**config.mk**
```make
export PLATFORM = ihp-sg13g2
export DESIGN_NAME = vpp_scan_ctrl
export DESIGN_NICKNAME = d
export VERILOG_FILES = /design/src/rtl/vpp_scan_ctrl.sv
export SDC_FILE = /design/constraint.sdc
export NUM_CORES = 1
export LEC_CHECK = 0
export BUFFER_PORTS_ARGS = -buffer_cell sg13g2_buf_4
export CORE_ASPECT_RATIO = 0.8
export CORE_MARGIN = 20
export CORE_UTILIZATION = 41
export CTS_BUF_LIST = sg13g2_buf_2 sg13g2_buf_4 sg13g2_buf_8
export CTS_CLUSTER_SIZE = 4
export DETAILED_ROUTE_END_ITERATION = 10
export GPL_ROUTABILITY_DRIVEN = 1
export PLACE_DENSITY = 0.6
export SLEW_MARGIN = 5
export SYNTH_ARGS = -nofsm -noshare
export SYNTH_HDL_FRONTEND = slang
export SYNTH_SLANG_ARGS = --single-unit
```
**constraint.sdc**
```tcl
create_clock -name clk_fs -period 2.65 [get_ports clk_fs]
set_input_delay 0.3975 -clock clk_fs [delete_from_list [all_inputs] [get_ports clk_fs]]
set_output_delay 0.3975 -clock clk_fs [all_outputs]
set_load 0.005 [all_outputs]
```
**src/rtl/vpp_scan_ctrl.sv**
```systemverilog
// vpp_scan_ctrl: multi-channel peak-to-peak scheduler.
// Time-shares one min/max tracker across CH_NUM analog channels. For each
// enabled channel it selects the analog mux, discards SETTLE samples, then
// tracks max/min over POINTS samples. The results go to a per-channel bank
// that the host reads through a registered port. A start/busy/done handshake
// and a sticky irq line report scan completion.
// Optional feature macro: VPP_SCAN_CONT_EN adds input 'cont'. When it is set,
// a finished scan restarts at once with the same latched mask.
module vpp_scan_ctrl #(
  parameter int DATA_W = 12,
  parameter int CH_NUM = 4,
  parameter int CH_W   = 2,
  parameter int POINTS = 200,
  parameter int SETTLE = 8
) (
  input  logic              clk_fs,
  input  logic              rst_n,
  input  logic              start,
  input  logic [CH_NUM-1:0] ch_mask,
  input  logic [DATA_W-1:0] data_u,
`ifdef VPP_SCAN_CONT_EN
  input  logic              cont,
`endif
  input  logic              irq_clr,
  input  logic [CH_W-1:0]   rd_ch,
  output logic [CH_W-1:0]   ch_sel,
  output logic              busy,
  output logic              done,
  output logic              irq,
  output logic [DATA_W-1:0] rd_max,
  output logic [DATA_W-1:0] rd_min,
  output logic [DATA_W-1:0] rd_vpp
);

  typedef enum logic [2:0] {
    S_IDLE,
    S_SCAN,
    S_SETTLE,
    S_MEAS,
    S_STORE
  } state_t;

  // One counter serves both the settle phase and the measurement window.
  localparam int CNT_MAX = (POINTS > SETTLE) ? POINTS : SETTLE;
  localparam int CNT_W   = (CNT_MAX > 1) ? $clog2(CNT_MAX) : 1;

  localparam logic [CH_W-1:0]  LAST_IDX    = CH_W'(CH_NUM - 1);
  localparam logic [CNT_W-1:0] SETTLE_LAST = CNT_W'(SETTLE - 1);
  localparam logic [CNT_W-1:0] POINTS_LAST = CNT_W'(POINTS - 1);

  state_t              r_state;
  state_t              w_next;
  logic [CH_NUM-1:0]   r_mask;
  logic [CH_W-1:0]     r_idx;
  logic [CNT_W-1:0]    r_cnt;
  logic [DATA_W-1:0]   r_max;
  logic [DATA_W-1:0]   r_min;
  logic [CH_W-1:0]     r_ch_sel;
  logic                r_busy;
  logic                r_done;
  logic                r_irq;
  logic [DATA_W-1:0]   r_bank_max [CH_NUM];
  logic [DATA_W-1:0]   r_bank_min [CH_NUM];
  logic [DATA_W-1:0]   r_bank_vpp [CH_NUM];
  logic [DATA_W-1:0]   r_rd_max;
  logic [DATA_W-1:0]   r_rd_min;
  logic [DATA_W-1:0]   r_rd_vpp;

  // Control strobes produced by the next-state logic.
  logic w_accept;   // start accepted in IDLE
  logic w_sel;      // enabled channel found: drive mux, begin settling
  logic w_adv;      // move on to the next channel index
  logic w_cnt_clr;  // restart the phase counter
  logic w_store;    // write the tracked result into the bank
  logic w_finish;   // scan complete
  logic w_restart;  // scan complete and continuous mode keeps going
  logic w_cont;

`ifdef VPP_SCAN_CONT_EN
  assign w_cont = cont;
`else
  assign w_cont = 1'b0;
`endif

  // State register.
  // NOTE: sequential state uses non-blocking assignments so every flop samples
  // pre-edge values and no result depends on the order of always blocks.
  always_ff @(posedge clk_fs or negedge rst_n) begin
    if (!rst_n) r_state <= S_IDLE;
    else        r_state <= w_next;
  end

  // Next-state decode and per-cycle control strobes.
  always_comb begin
    // NOTE: every signal gets a default first; a path that leaves one
    // unassigned would infer a latch.
    w_next    = r_state;
    w_accept  = 1'b0;
    w_sel     = 1'b0;
    w_adv     = 1'b0;
    w_cnt_clr = 1'b0;
    w_store   = 1'b0;
    w_finish  = 1'b0;
    case (r_state)
      S_IDLE: begin
        if (start) begin
          w_accept = 1'b1;
          w_next   = S_SCAN;
        end
      end
      S_SCAN: begin
        if (r_mask[r_idx]) begin
          w_sel     = 1'b1;
          w_cnt_clr = 1'b1;
          w_next    = S_SETTLE;
        end else if (r_idx == LAST_IDX) begin
          w_finish = 1'b1;
        end else begin
          w_adv = 1'b1;
        end
      end
      S_SETTLE: begin
        if (r_cnt == SETTLE_LAST) begin
          w_cnt_clr = 1'b1;
          w_next    = S_MEAS;
        end
      end
      S_MEAS: begin
        if (r_cnt == POINTS_LAST) begin
          w_cnt_clr = 1'b1;
          w_next    = S_STORE;
        end
      end
      S_STORE: begin
        w_store = 1'b1;
        if (r_idx == LAST_IDX) begin
          w_finish = 1'b1;
        end else begin
          w_adv  = 1'b1;
          w_next = S_SCAN;
        end
      end
      default: w_next = S_IDLE;
    endcase
    if (w_finish) w_next = w_cont ? S_SCAN : S_IDLE;
  end

  assign w_restart = w_finish & w_cont;

  // Scan sequencing: latched mask, channel index, phase counter, mux select.
  always_ff @(posedge clk_fs or negedge rst_n) begin
    if (!rst_n) begin
      r_mask   <= '0;
      r_idx    <= '0;
      r_cnt    <= '0;
      r_ch_sel <= '0;
    end else begin
      if (w_accept) r_mask <= ch_mask;
      if (w_accept || w_restart) r_idx <= '0;
      else if (w_adv)            r_idx <= r_idx + 1'b1;
      if (w_cnt_clr)                                      r_cnt <= '0;
      else if (r_state == S_SETTLE || r_state == S_MEAS)  r_cnt <= r_cnt + 1'b1;
      if (w_sel) r_ch_sel <= r_idx;
    end
  end

  // Min/max tracker: the first window sample seeds both, later ones compare.
  always_ff @(posedge clk_fs or negedge rst_n) begin
    if (!rst_n) begin
      r_max <= '0;
      r_min <= '0;
    end else if (r_state == S_MEAS) begin
      if (r_cnt == '0) begin
        r_max <= data_u;
        r_min <= data_u;
      end else begin
        if (data_u > r_max) r_max <= data_u;
        if (data_u < r_min) r_min <= data_u;
      end
    end
  end

  // Handshake: busy across the scan, one-cycle done, sticky irq.
  // irq_clr outranks the set that comes with done.
  always_ff @(posedge clk_fs or negedge rst_n) begin
    if (!rst_n) begin
      r_busy <= 1'b0;
      r_done <= 1'b0;
      r_irq  <= 1'b0;
    end else begin
      r_done <= w_finish;
      if (w_accept)      r_busy <= 1'b1;
      else if (w_finish) r_busy <= w_cont;
      if (irq_clr || w_accept) r_irq <= 1'b0;
      else if (w_finish)       r_irq <= 1'b1;
    end
  end

  // Result bank; only STORE writes it, so masked-off channels keep old data.
  // NOTE: the bank is a small flop array that is reset on purpose, because the
  // host must read zeros after reset. Larger RAM-style storage would not be reset.
  always_ff @(posedge clk_fs or negedge rst_n) begin
    if (!rst_n) begin
      for (int i = 0; i < CH_NUM; i++) begin
        r_bank_max[i] <= '0;
        r_bank_min[i] <= '0;
        r_bank_vpp[i] <= '0;
      end
    end else if (w_store) begin
      r_bank_max[r_idx] <= r_max;
      r_bank_min[r_idx] <= r_min;
      r_bank_vpp[r_idx] <= r_max - r_min;
    end
  end

  // Registered read port. A same-cycle write is seen on the following read.
  always_ff @(posedge clk_fs or negedge rst_n) begin
    if (!rst_n) begin
      r_rd_max <= '0;
      r_rd_min <= '0;
      r_rd_vpp <= '0;
    end else begin
      r_rd_max <= r_bank_max[rd_ch];
      r_rd_min <= r_bank_min[rd_ch];
      r_rd_vpp <= r_bank_vpp[rd_ch];
    end
  end

  assign ch_sel = r_ch_sel;
  assign busy   = r_busy;
  assign done   = r_done;
  assign irq    = r_irq;
  assign rd_max = r_rd_max;
  assign rd_min = r_rd_min;
  assign rd_vpp = r_rd_vpp;

endmodule

```
==> results of run 1 <==
[through the flow]
step	instance area (um2)	hold slack, ns	setup slack, ns	power [uW]	utilization (%)
2_1_floorplan	19030	0.2622	1.093	9321	-
3_3_place_gp	19990	0.2708	0.7041	10340	43.99
3_5_place_dp	19990	0.2753	0.7052	10360	43.99
4_1_cts	21910	0.1839	0.8673	13700	48.21
5_1_grt	21910	0.1788	0.6933	14310	48.21
6_report	21910	0.2153	0.8746	13610	48.21
[synth_stat cells (3+ instances only)]
| master | instances | area (um2) |
|---|---|---|
| nand2b_1 | 23 | 208.7 |
| a221oi_1 | 12 | 174.2 |
| a21o_1 | 5 | 63.50 |
| xor2_1 | 9 | 130.6 |
| mux2_1 | 82 | 1488 |
| nor4_1 | 7 | 76.20 |
| buf_1 | 47 | 341.1 |
| inv_1 | 20 | 108.9 |
| nand4_1 | 11 | 119.8 |
| xnor2_1 | 21 | 304.8 |
| nor2_1 | 27 | 196.0 |
| nand3_1 | 6 | 54.43 |
| and2_1 | 5 | 45.36 |
| a21oi_1 | 25 | 226.8 |
| nor3_1 | 12 | 108.9 |
| and3_1 | 3 | 38.10 |
| o21ai_1 | 118 | 1070 |
| buf_8 | 4 | 94.35 |
| buf_4 | 7 | 101.6 |
| dfrbpq_1 | 226 | 11070 |
| nand2_1 | 111 | 805.6 |
| inv_2 | 5 | 36.29 |
| nor2b_1 | 34 | 308.4 |
| mux4_1 | 37 | 1410 |
| a22oi_1 | 5 | 54.24 |
| buf_2 | 18 | 163.3 |
| nand3b_1 | 3 | 38.10 |
[path summary, 6_finish.rpt]
check | startpoint | to | slack (ns) | cells past startpoint
worst max-delay path | r_max[3] | r_max[3] | 0.87 | 10
worst min-delay path | irq_clr | irq | 0.22 | 2
worst max register to register | r_max[3] | r_max[3] | 0.87 | 10
worst min register to register | r_bank_vpp[15] | r_bank_vpp[15] | 0.28 | 2
max in group asynchronous | rst_n | r_bank_vpp[12] | 1.59 | 5
min in group asynchronous | rst_n | r_max[9] | 0.39 | 2
[final cells by class]
| type | count | area share, % |
|---|---|---|
| Clock inverter | 1 | 0.03312 |
| Sequential cell | 226 | 50.53 |
| Inverter | 25 | 0.6624 |
| Clock buffer | 81 | 8.719 |
| Multi-Input combinational cell | 567 | 32.25 |
| Timing Repair Buffer | 172 | 7.808 |
[cell families (layout without fill, tap and decap cells)]
group / count (synthesis) / count (layout)
AND/OR/NAND/NOR: 252 / 252
flip-flops: 226 / 226
XOR/XNOR: 30 / 30
AO/OA/AOI/OAI: 166 / 166
multiplexers: 119 / 119
buffers and inverters: 102 / 279
[state kept, by name (all words and copies together), names as in the netlist, 2 cells and up]
signal,cells
ch_sel,2
r_bank_max,48
r_bank_min,48
r_bank_vpp,48
r_cnt,8
r_idx,2
r_mask,4
r_max,12
r_min,12
r_state,3
rd_max,12
rd_min,12
rd_vpp,12
[routing by layer]
metal | up-vias | wire length, um
Metal1 | 3702 | -
Metal2 | 3323 | 15810
Metal3 | 51 | 17330
Metal4 | 0 | 283
Metal5 | - | 0
[power groups by stage]
stage / combinational (uW) / sequential [uW] / clock (uW)
floorplan: 2580 / 6740 / 0
global placement: 3330 / 7010 / 0
detailed placement: 3340 / 7020 / 0
CTS: 3360 / 6990 / 3350
global route: 3690 / 7100 / 3520
finish: 3310 / 6980 / 3320
[worst reg2reg max path: cells and delay by family (launching register included)]
family | cells | stage delay [ns]
AOI/OAI and AO/OA | 4 | 0.48
muxes | 1 | 0.21
and+or+nand+nor | 2 | 0.12
DFF | 1 | 0.21
buffers and inverters | 3 | 0.63
==> impl_metrics.env, run 1 <==
export IMPL_outcome="finished, violations left"
export IMPL_violations="max-fanout violations"
export IMPL_detail_route_wl_per_cell_um=31.18
export IMPL_sw_frac_of_total_pct=24.94
export IMPL_grt_use_metal3_pct=12.95
export IMPL_core_area_um2=45450
export IMPL_cts_root_buf="buf_8"
export IMPL_nNetsFinal=1088
export IMPL_top_usage_layer="Metal2"
export IMPL_path_buf_inv=3
export IMPL_grt_pass1_wl_um=52130
export IMPL_synthToLayoutAreaGrowth_pct=15.15
export IMPL_grt_use_total_pct=6.827
export IMPL_start_kind="flop"
export IMPL_htree_levels=4
export IMPL_drive_above_1_share_pct=15.11
export IMPL_dp_hpwl_um=24880
export IMPL_initial_core_util_pct=41.87
export IMPL_crit_fanout=8
export IMPL_yosys_cell_types_count=36
export IMPL_tightest_slew_ns=0.5118
export IMPL_clock_latency_ns=0.32
export IMPL_min_period_over_period_pct=67.00
export IMPL_final_cells=1072
export IMPL_max_stage_delay_ns=0.24
export IMPL_power_density_nw_per_um2=620.9
export IMPL_die_area_um2=65360
export IMPL_holdCritPathClass="in -> reg"
export IMPL_p_int_uw=10210
export IMPL_fill_cells=2540
export IMPL_cts_buffer_depth=3
export IMPL_ant_nets=0
export IMPL_p_sw_uw=3393
export IMPL_synth_simple_area_share_pct=11.19
export IMPL_worst_ep_arrival_time_ns=1.97
export IMPL_synthFlopType="dfrbpq_1"
export IMPL_drv_fanout=1
export IMPL_postCtsHoldBufs=0
export IMPL_crit_chain="buf_1 > nor2b_1 > a221oi_1 > o21ai_1 > a221oi_1 > o21ai_1 > nand4_1 > buf_1 > buf_1 > mux2_1"
export IMPL_worstPathRequired_ns=2.85
export IMPL_fp_dieH_um=232.7
export IMPL_portBuffers=62
export IMPL_post_route_min_period_ns=1.775
export IMPL_nWellTaps=0
export IMPL_cts_sinks=226
export IMPL_multi_input_comb_area_um2=7067
export IMPL_grt_max_degree=17
export IMPL_avgSynthCellArea_um2=21.26
export IMPL_vdd_drop_max_uv=14970
export IMPL_crit_top_cell="buf_1"
export IMPL_cp_top_family="buffers and inverters"
export IMPL_synth_xor_area_share_pct=2.288
export IMPL_via_count=7076
export IMPL_layout_commonest_cell="dfrbpq_1"
export IMPL_clk_pin_slew_worst_paths_ns=0.02
export IMPL_syn_cell_area_um2=19030
export IMPL_maxCapViolCount=0
export IMPL_die_w_um=280.9
export IMPL_p_comb_share_pct=24.3
export IMPL_yosys_warnings=1
export IMPL_gp_congestion=0.4976
export IMPL_regArea_um2=11070
export IMPL_crit_type="reg -> reg"
export IMPL_seqPwrFrac_pct=51.3
export IMPL_grt_overflow_total=0
export IMPL_cts_tree="built"
export IMPL_hold_viol=0
export IMPL_numCtsBuffers=74
export IMPL_final_cell_mix="226 x dfrbpq_1, 118 x o21ai_1, 111 x nand2_1"
export IMPL_synth_fp_nets=917
export IMPL_slew_headroom_pct=79.59
export IMPL_maxSlewViolCount=0
export IMPL_max_freq_mhz=563.3
export IMPL_globalRoutemetal2Util_pct=14.39
export IMPL_antenna_found_initial=0
export IMPL_synth_mux_area_share_pct=15.23
export IMPL_fin_worst_skew_ns=0.01004
export IMPL_grt_use_metal4_pct=0.05313
export IMPL_rsz0062_at_grt="false"
export IMPL_endpoint_kind="flop"
export IMPL_setup_viol=0
export IMPL_remaining_drc_errors=0
export IMPL_cts_resized=0
export IMPL_tns_ns=0
export IMPL_via_per_inst=6.601
export IMPL_placed_cells=990
export IMPL_p_leak_uw=1.621
export IMPL_synth_compound_area_share_pct=8.428
export IMPL_num_antenna_cells=0
export IMPL_rows=50
export IMPL_p_clk_share_pct=24.4
export IMPL_cts_setup_buffers=0
export IMPL_drt_total_wl_um=33430
export IMPL_netlist_instances=895
export IMPL_ios=63
export IMPL_ys_seq_elements=226
export IMPL_firstDrtPassIters=4
export IMPL_cpMaxStageDelayCell="buf_1"
export IMPL_synth_comb_area_leader="multiplexers"
export IMPL_drt_initial_drc_count=217
export IMPL_grt_pass1_vias=7617
export IMPL_synth_seq_area_share_pct=58.18
Note: power is estimated with default switching activity, not from simulation.
==> inputs of run 2 (changes only) <==
PLACE_DENSITY = 0.63   (was 0.6)
clock period = 1.5 ns   (was 2.65 ns; I/O delays follow)
==> impl_metrics.env, run 2 (synthesized netlist as in run 1, its figures left out) <==
export IMPL_sw_frac_of_total_pct=24.99
export IMPL_detail_route_wl_per_cell_um=30.43
export IMPL_grt_pass1_wl_um=54170
export IMPL_remaining_drc_errors=0
export IMPL_cts_tree="built"
export IMPL_dp_hpwl_um=25880
export IMPL_fill_cells=2445
export IMPL_nWellTaps=0
export IMPL_r2r_start="r_max[4]"
export IMPL_rows=50
export IMPL_grt_pass1_vias=7983
export IMPL_via_per_inst=6.456
export IMPL_grt_max_degree=17
export IMPL_cts_sinks=226
export IMPL_seqPwrFrac_pct=49.5
export IMPL_dpl_cell_area_um2=20680
export IMPL_drt_initial_drc_count=197
export IMPL_crit_type="reg -> reg"
export IMPL_outcome="finished, violations left"
export IMPL_hold_viol=0
export IMPL_p_int_uw=18720
export IMPL_cp_top_family="simple AND/OR/NAND/NOR gates"
export IMPL_drive_above_1_share_pct=19.46
export IMPL_drt_total_wl_um=34720
export IMPL_fin_worst_skew_ns=0.008720
export IMPL_crit_chain="nand2b_2 > o21ai_1 > nand2_2 > a221oi_1 > nand4_1 > xnor2_1 > buf_4 > o21ai_1"
export IMPL_holdWs_ns=0.04020
export IMPL_p_leak_uw=1.592
export IMPL_holdCritPathClass="in -> reg"
export IMPL_worstPathRequired_ns=1.68
export IMPL_ant_nets=0
export IMPL_num_antenna_cells=0
export IMPL_antenna_found_initial=0
export IMPL_tightest_slew_ns=0.3225
export IMPL_core_area_um2=45450
export IMPL_p_sw_uw=6238
export IMPL_postCtsHoldBufs=0
export IMPL_final_cell_mix="222 x dfrbpq_1, 120 x buf_1, 118 x o21ai_1"
export IMPL_die_area_um2=65360
export IMPL_min_period_over_period_pct=95.29
export IMPL_firstDrtPassIters=4
export IMPL_cts_buffer_depth=3
export IMPL_start_kind="flop"
export IMPL_endpoint_kind="flop"
export IMPL_cpMaxStageDelayCell="dfrbpq_1"
export IMPL_tns_ns=0
export IMPL_nNetsFinal=1157
export IMPL_worst_ep_arrival_time_ns=1.61
export IMPL_whs_path_depth=2
export IMPL_die_w_um=280.9
export IMPL_maxSlewViolCount=0
export IMPL_post_route_min_period_ns=1.429
export IMPL_drv_fanout=1
export IMPL_gp_congestion=0.4996
export IMPL_hp_start="irq_clr"
export IMPL_max_freq_mhz=699.6
export IMPL_rsz0062_at_grt="true"
export IMPL_p_comb_share_pct=26.9
export IMPL_power_density_nw_per_um2=1097
export IMPL_ios=63
export IMPL_violations="max-fanout violations"
export IMPL_p_clk_share_pct=23.7
export IMPL_clock_latency_ns=0.32
export IMPL_grt_use_total_pct=7.011
export IMPL_path_buf_inv=1
export IMPL_via_count=7366
export IMPL_cts_root_buf="buf_8"
export IMPL_setup_viol=0
export IMPL_r2r_end="r_bank_vpp[33]"
export IMPL_layout_commonest_cell="dfrbpq_1"
export IMPL_synthToLayoutAreaGrowth_pct=19.53
export IMPL_numCtsBuffers=74
export IMPL_rr_worst_depth=8
export IMPL_initial_core_util_pct=41.87
export IMPL_grt_overflow_total=0
export IMPL_fp_dieH_um=232.7
export IMPL_maxCapViolCount=0
export IMPL_fin_area_um2=22750
export IMPL_crit_top_cell="o21ai_1"
export IMPL_reg_largest_list="r_bank_max x48, r_bank_min x48, r_bank_vpp x48"
export IMPL_max_stage_delay_ns=0.19
export IMPL_vdd_drop_max_uv=34110
export IMPL_crit_fanout=6
export IMPL_portBuffers=62
export IMPL_ff2ff_setup_slack_ns=0.07
export IMPL_slew_headroom_pct=87.14
export IMPL_clk_pin_slew_worst_paths_ns=0.03
export IMPL_hold_end="irq"
export IMPL_htree_levels=4
==> run 2: cell count changes in the layout (fill, tap and decap cells not counted), moves of 4 or more <==
cell / delta
buf_2: +29
buf_1: +17
buf_4: +14
buf_8: +9
dfrbpq_1: -4
dfrbpq_2: +4
==> run 2: repair_timing <==
| item | in CTS | in global routing |
|---|---|---|
| pin swaps | 0 | 10 |
| setup buffers | 0 | 12 |
| gates resized for setup | 1 | 11 |
| endpoints found under the setup margin | 1 | 45 |
==> run 2: layout make-up <==
| cell class | count | area [um2] | area share (%) |
|---|---|---|---|
| inverter | 25 | 145.2 | 0.6382 |
| multi-input combinational | 567 | 7091 | 31.17 |
| clock buffer | 81 | 1911 | 8.400 |
| timing repair buffer | 241 | 2513 | 11.05 |
| clock inverter | 1 | 7.258 | 0.03191 |
| sequential | 226 | 11080 | 48.71 |
==> run 2: metrics by stage <==
stage / total power (uW) / utilization, % / worst slack, ns / instances
floorplan: 16470 / - / 0.1041 / 895
global placement: 18830 / 45.49 / 0.02991 / 1047
detailed placement: 18940 / 45.49 / 0.02413 / 1047
CTS: 24880 / 49.71 / 0.01840 / 1129
global route: 26190 / 50.04 / -0.02958 / 1141
finish: 24960 / 50.04 / 0.07070 / 1141
==> run 2: worst max-delay path by stage <==
stage	startpoint	end	depth (start not counted)
after floorplan	r_max[0]	r_max[3]	10
after global placement	data_u[5]	r_max[2]	9
after detailed placement	r_min[0]	r_bank_vpp[11]	8
after CTS	r_min[0]	r_bank_vpp[47]	8
after global routing	r_max[0]	r_bank_vpp[47]	9
final	r_max[4]	r_bank_vpp[33]	8
==> run 2: per-layer routing <==
| layer | vias to the layer above | track usage [%] | routed length [um] |
|---|---|---|---|
| Metal3 | 64 | 12.62 | 16870 |
| Metal1 | 3840 | - | - |
| Metal2 | 3462 | 15.70 | 17480 |
| Metal5 | - | 0 | 0 |
| Metal4 | 0 | 0.01992 | 375 |
==> run 2: power by group through the flow <==
stage	logic (uW)	registers, uW	clock network (uW)
detailed placement	6530	12400	0
global placement	6470	12400	0
global route	7390	12600	6250
CTS	6570	12400	5960
finish	6710	12300	5900
floorplan	4560	11900	0
==> inputs of run 3 (changes only) <==
CORE_MARGIN = 22   (was 20)
==> impl_metrics.env, run 3 (synthesized netlist as in run 1, its figures left out) <==
export IMPL_final_cell_mix="218 x dfrbpq_1, 132 x buf_1, 118 x o21ai_1"
export IMPL_multi_input_comb_area_um2=7140
export IMPL_grt_max_degree=17
export IMPL_worstPathRequired_ns=1.70
export IMPL_power_density_nw_per_um2=1099
export IMPL_hold_viol=0
export IMPL_grt_overflow_total=0
export IMPL_vdd_drop_max_uv=26810
export IMPL_rows=50
export IMPL_setup_viol=0
export IMPL_tns_ns=0
export IMPL_fill_cells=2502
export IMPL_portBuffers=62
export IMPL_worst_ep_arrival_time_ns=1.64
export IMPL_drv_fanout=1
export IMPL_cts_sinks=226
export IMPL_ios=63
export IMPL_grt_use_total_pct=6.908
export IMPL_slew_headroom_pct=85.40
export IMPL_antenna_found_initial=0
export IMPL_via_count=7257
export IMPL_nNetsFinal=1147
export IMPL_dp_slack_ns=0.01009
export IMPL_min_period_over_period_pct=96.14
export IMPL_nWellTaps=0
export IMPL_fin_ws_ns=0.05787
export IMPL_firstDrtPassIters=4
export IMPL_core_area_um2=45450
export IMPL_grt_pass1_wl_um=54040
export IMPL_remaining_drc_errors=0
export IMPL_fp_dieH_um=236.7
export IMPL_die_area_um2=67430
export IMPL_clk_pin_slew_worst_paths_ns=0.02
export IMPL_layout_commonest_cell="dfrbpq_1"
export IMPL_via_per_inst=6.416
export IMPL_maxCapViolCount=0
export IMPL_post_route_min_period_ns=1.442
export IMPL_max_freq_mhz=693.4
export IMPL_crit_fanout=8
export IMPL_tightest_slew_ns=0.3660
export IMPL_drt_total_wl_um=34770
export IMPL_violations="max-fanout violations"
export IMPL_drt_initial_drc_count=347
export IMPL_endpoint_kind="flop"
export IMPL_clock_latency_ns=0.32
export IMPL_num_antenna_cells=0
export IMPL_fin_util_pct=49.73
export IMPL_initial_core_util_pct=41.87
export IMPL_die_w_um=284.9
export IMPL_cts_root_buf="buf_8"
export IMPL_gp_congestion=0.4801
export IMPL_synthToLayoutAreaGrowth_pct=18.78
export IMPL_htree_levels=4
export IMPL_holdCritPathClass="in -> reg"
export IMPL_rsz0062_at_grt="true"
export IMPL_cts_tree="built"
export IMPL_regArea_um2=11090
export IMPL_ant_nets=0
export IMPL_cts_buffer_depth=3
export IMPL_maxSlewViolCount=0
export IMPL_total_power_uw=24830
export IMPL_detail_route_wl_per_cell_um=30.74
export IMPL_numCtsBuffers=74
export IMPL_start_kind="flop"
export IMPL_fin_worst_skew_ns=0.008030
export IMPL_outcome="finished, violations left"
export IMPL_reg_largest_list="r_bank_max x48, r_bank_min x48, r_bank_vpp x48"
export IMPL_drive_above_1_share_pct=18.57
export IMPL_crit_type="reg -> reg"
export IMPL_grt_pass1_vias=7852
export IMPL_p_leak_uw=1.591
export IMPL_dp_hpwl_um=25810
==> run 3: cell count changes in the layout (fill, tap and decap cells not counted), sizes merged <==
| cell | change |
|---|---|
| buf | -10 |
==> run 3: what timing repair did <==
action | 4_1_cts | 5_1_grt
hold buffers | 0 | 0
gates resized for setup | 0 | 22
setup buffers | 0 | 8
setup endpoints to repair | 0 | 48
==> run 3: power by group <==
| group | total (uW) | switching [uW] | internal [uW] |
|---|---|---|---|
| clock | 5890 | 1940 | 3940 |
| sequential | 12300 | 929 | 11400 |
| combinational | 6610 | 3320 | 3290 |
| total | 24800 | 6190 | 18600 |
==> run 3: layout make-up <==
cell class,count,share of cell area [%]
Sequential cell,226,49.04
Multi-Input combinational cell,567,31.59
Timing Repair Buffer,231,10.24
Clock buffer,81,8.452
Inverter,25,0.6422
Clock inverter,1,0.03211
==> run 3: worst max-delay path, stage by stage, from the launching register on <==
cell	delay, ns
dfrbpq_2	0.18
buf_4	0.08
nor2b_2	0.09
nor4_2	0.15
and4_1	0.19
and4_1	0.17
o21ai_1	0.06
nand4_1	0.08
buf_4	0.15
mux2_1	0.17
==> run 3: routing by layer <==
layer | share of wire [%] | routed length, um | track usage, %
Metal5 | 0 | 0 | 0
Metal4 | 1.4 | 474 | 0.07828
Metal3 | 48 | 16700 | 12.20
Metal2 | 51 | 17590 | 15.72
==> run 3: stage by stage <==
stage                     cell area [um2]  std cells  hold slack [ns]
after detailed placement            20530       1041           0.2756
after global placement              20520       1040           0.2712
after global routing                22600       1131         0.003043
after CTS                           22450       1123          0.01128
final                               22600       1131          0.03815
after floorplan                     19030        895           0.2622
==> run 3: final timing paths <==
check                           cells past startpoint  slack [ns]           from        endpoint
worst max-delay path                                9        0.06       r_max[0]       r_max[10]
worst min-delay path                                2        0.04        irq_clr             irq
worst max register to register                      9        0.06       r_max[0]       r_max[10]
worst min register to register                      2        0.28  r_bank_vpp[8]   r_bank_vpp[8]
max in group asynchronous                           3        0.85          rst_n       rd_max[4]
min in group asynchronous                           1        0.16          rst_n  r_bank_vpp[27]
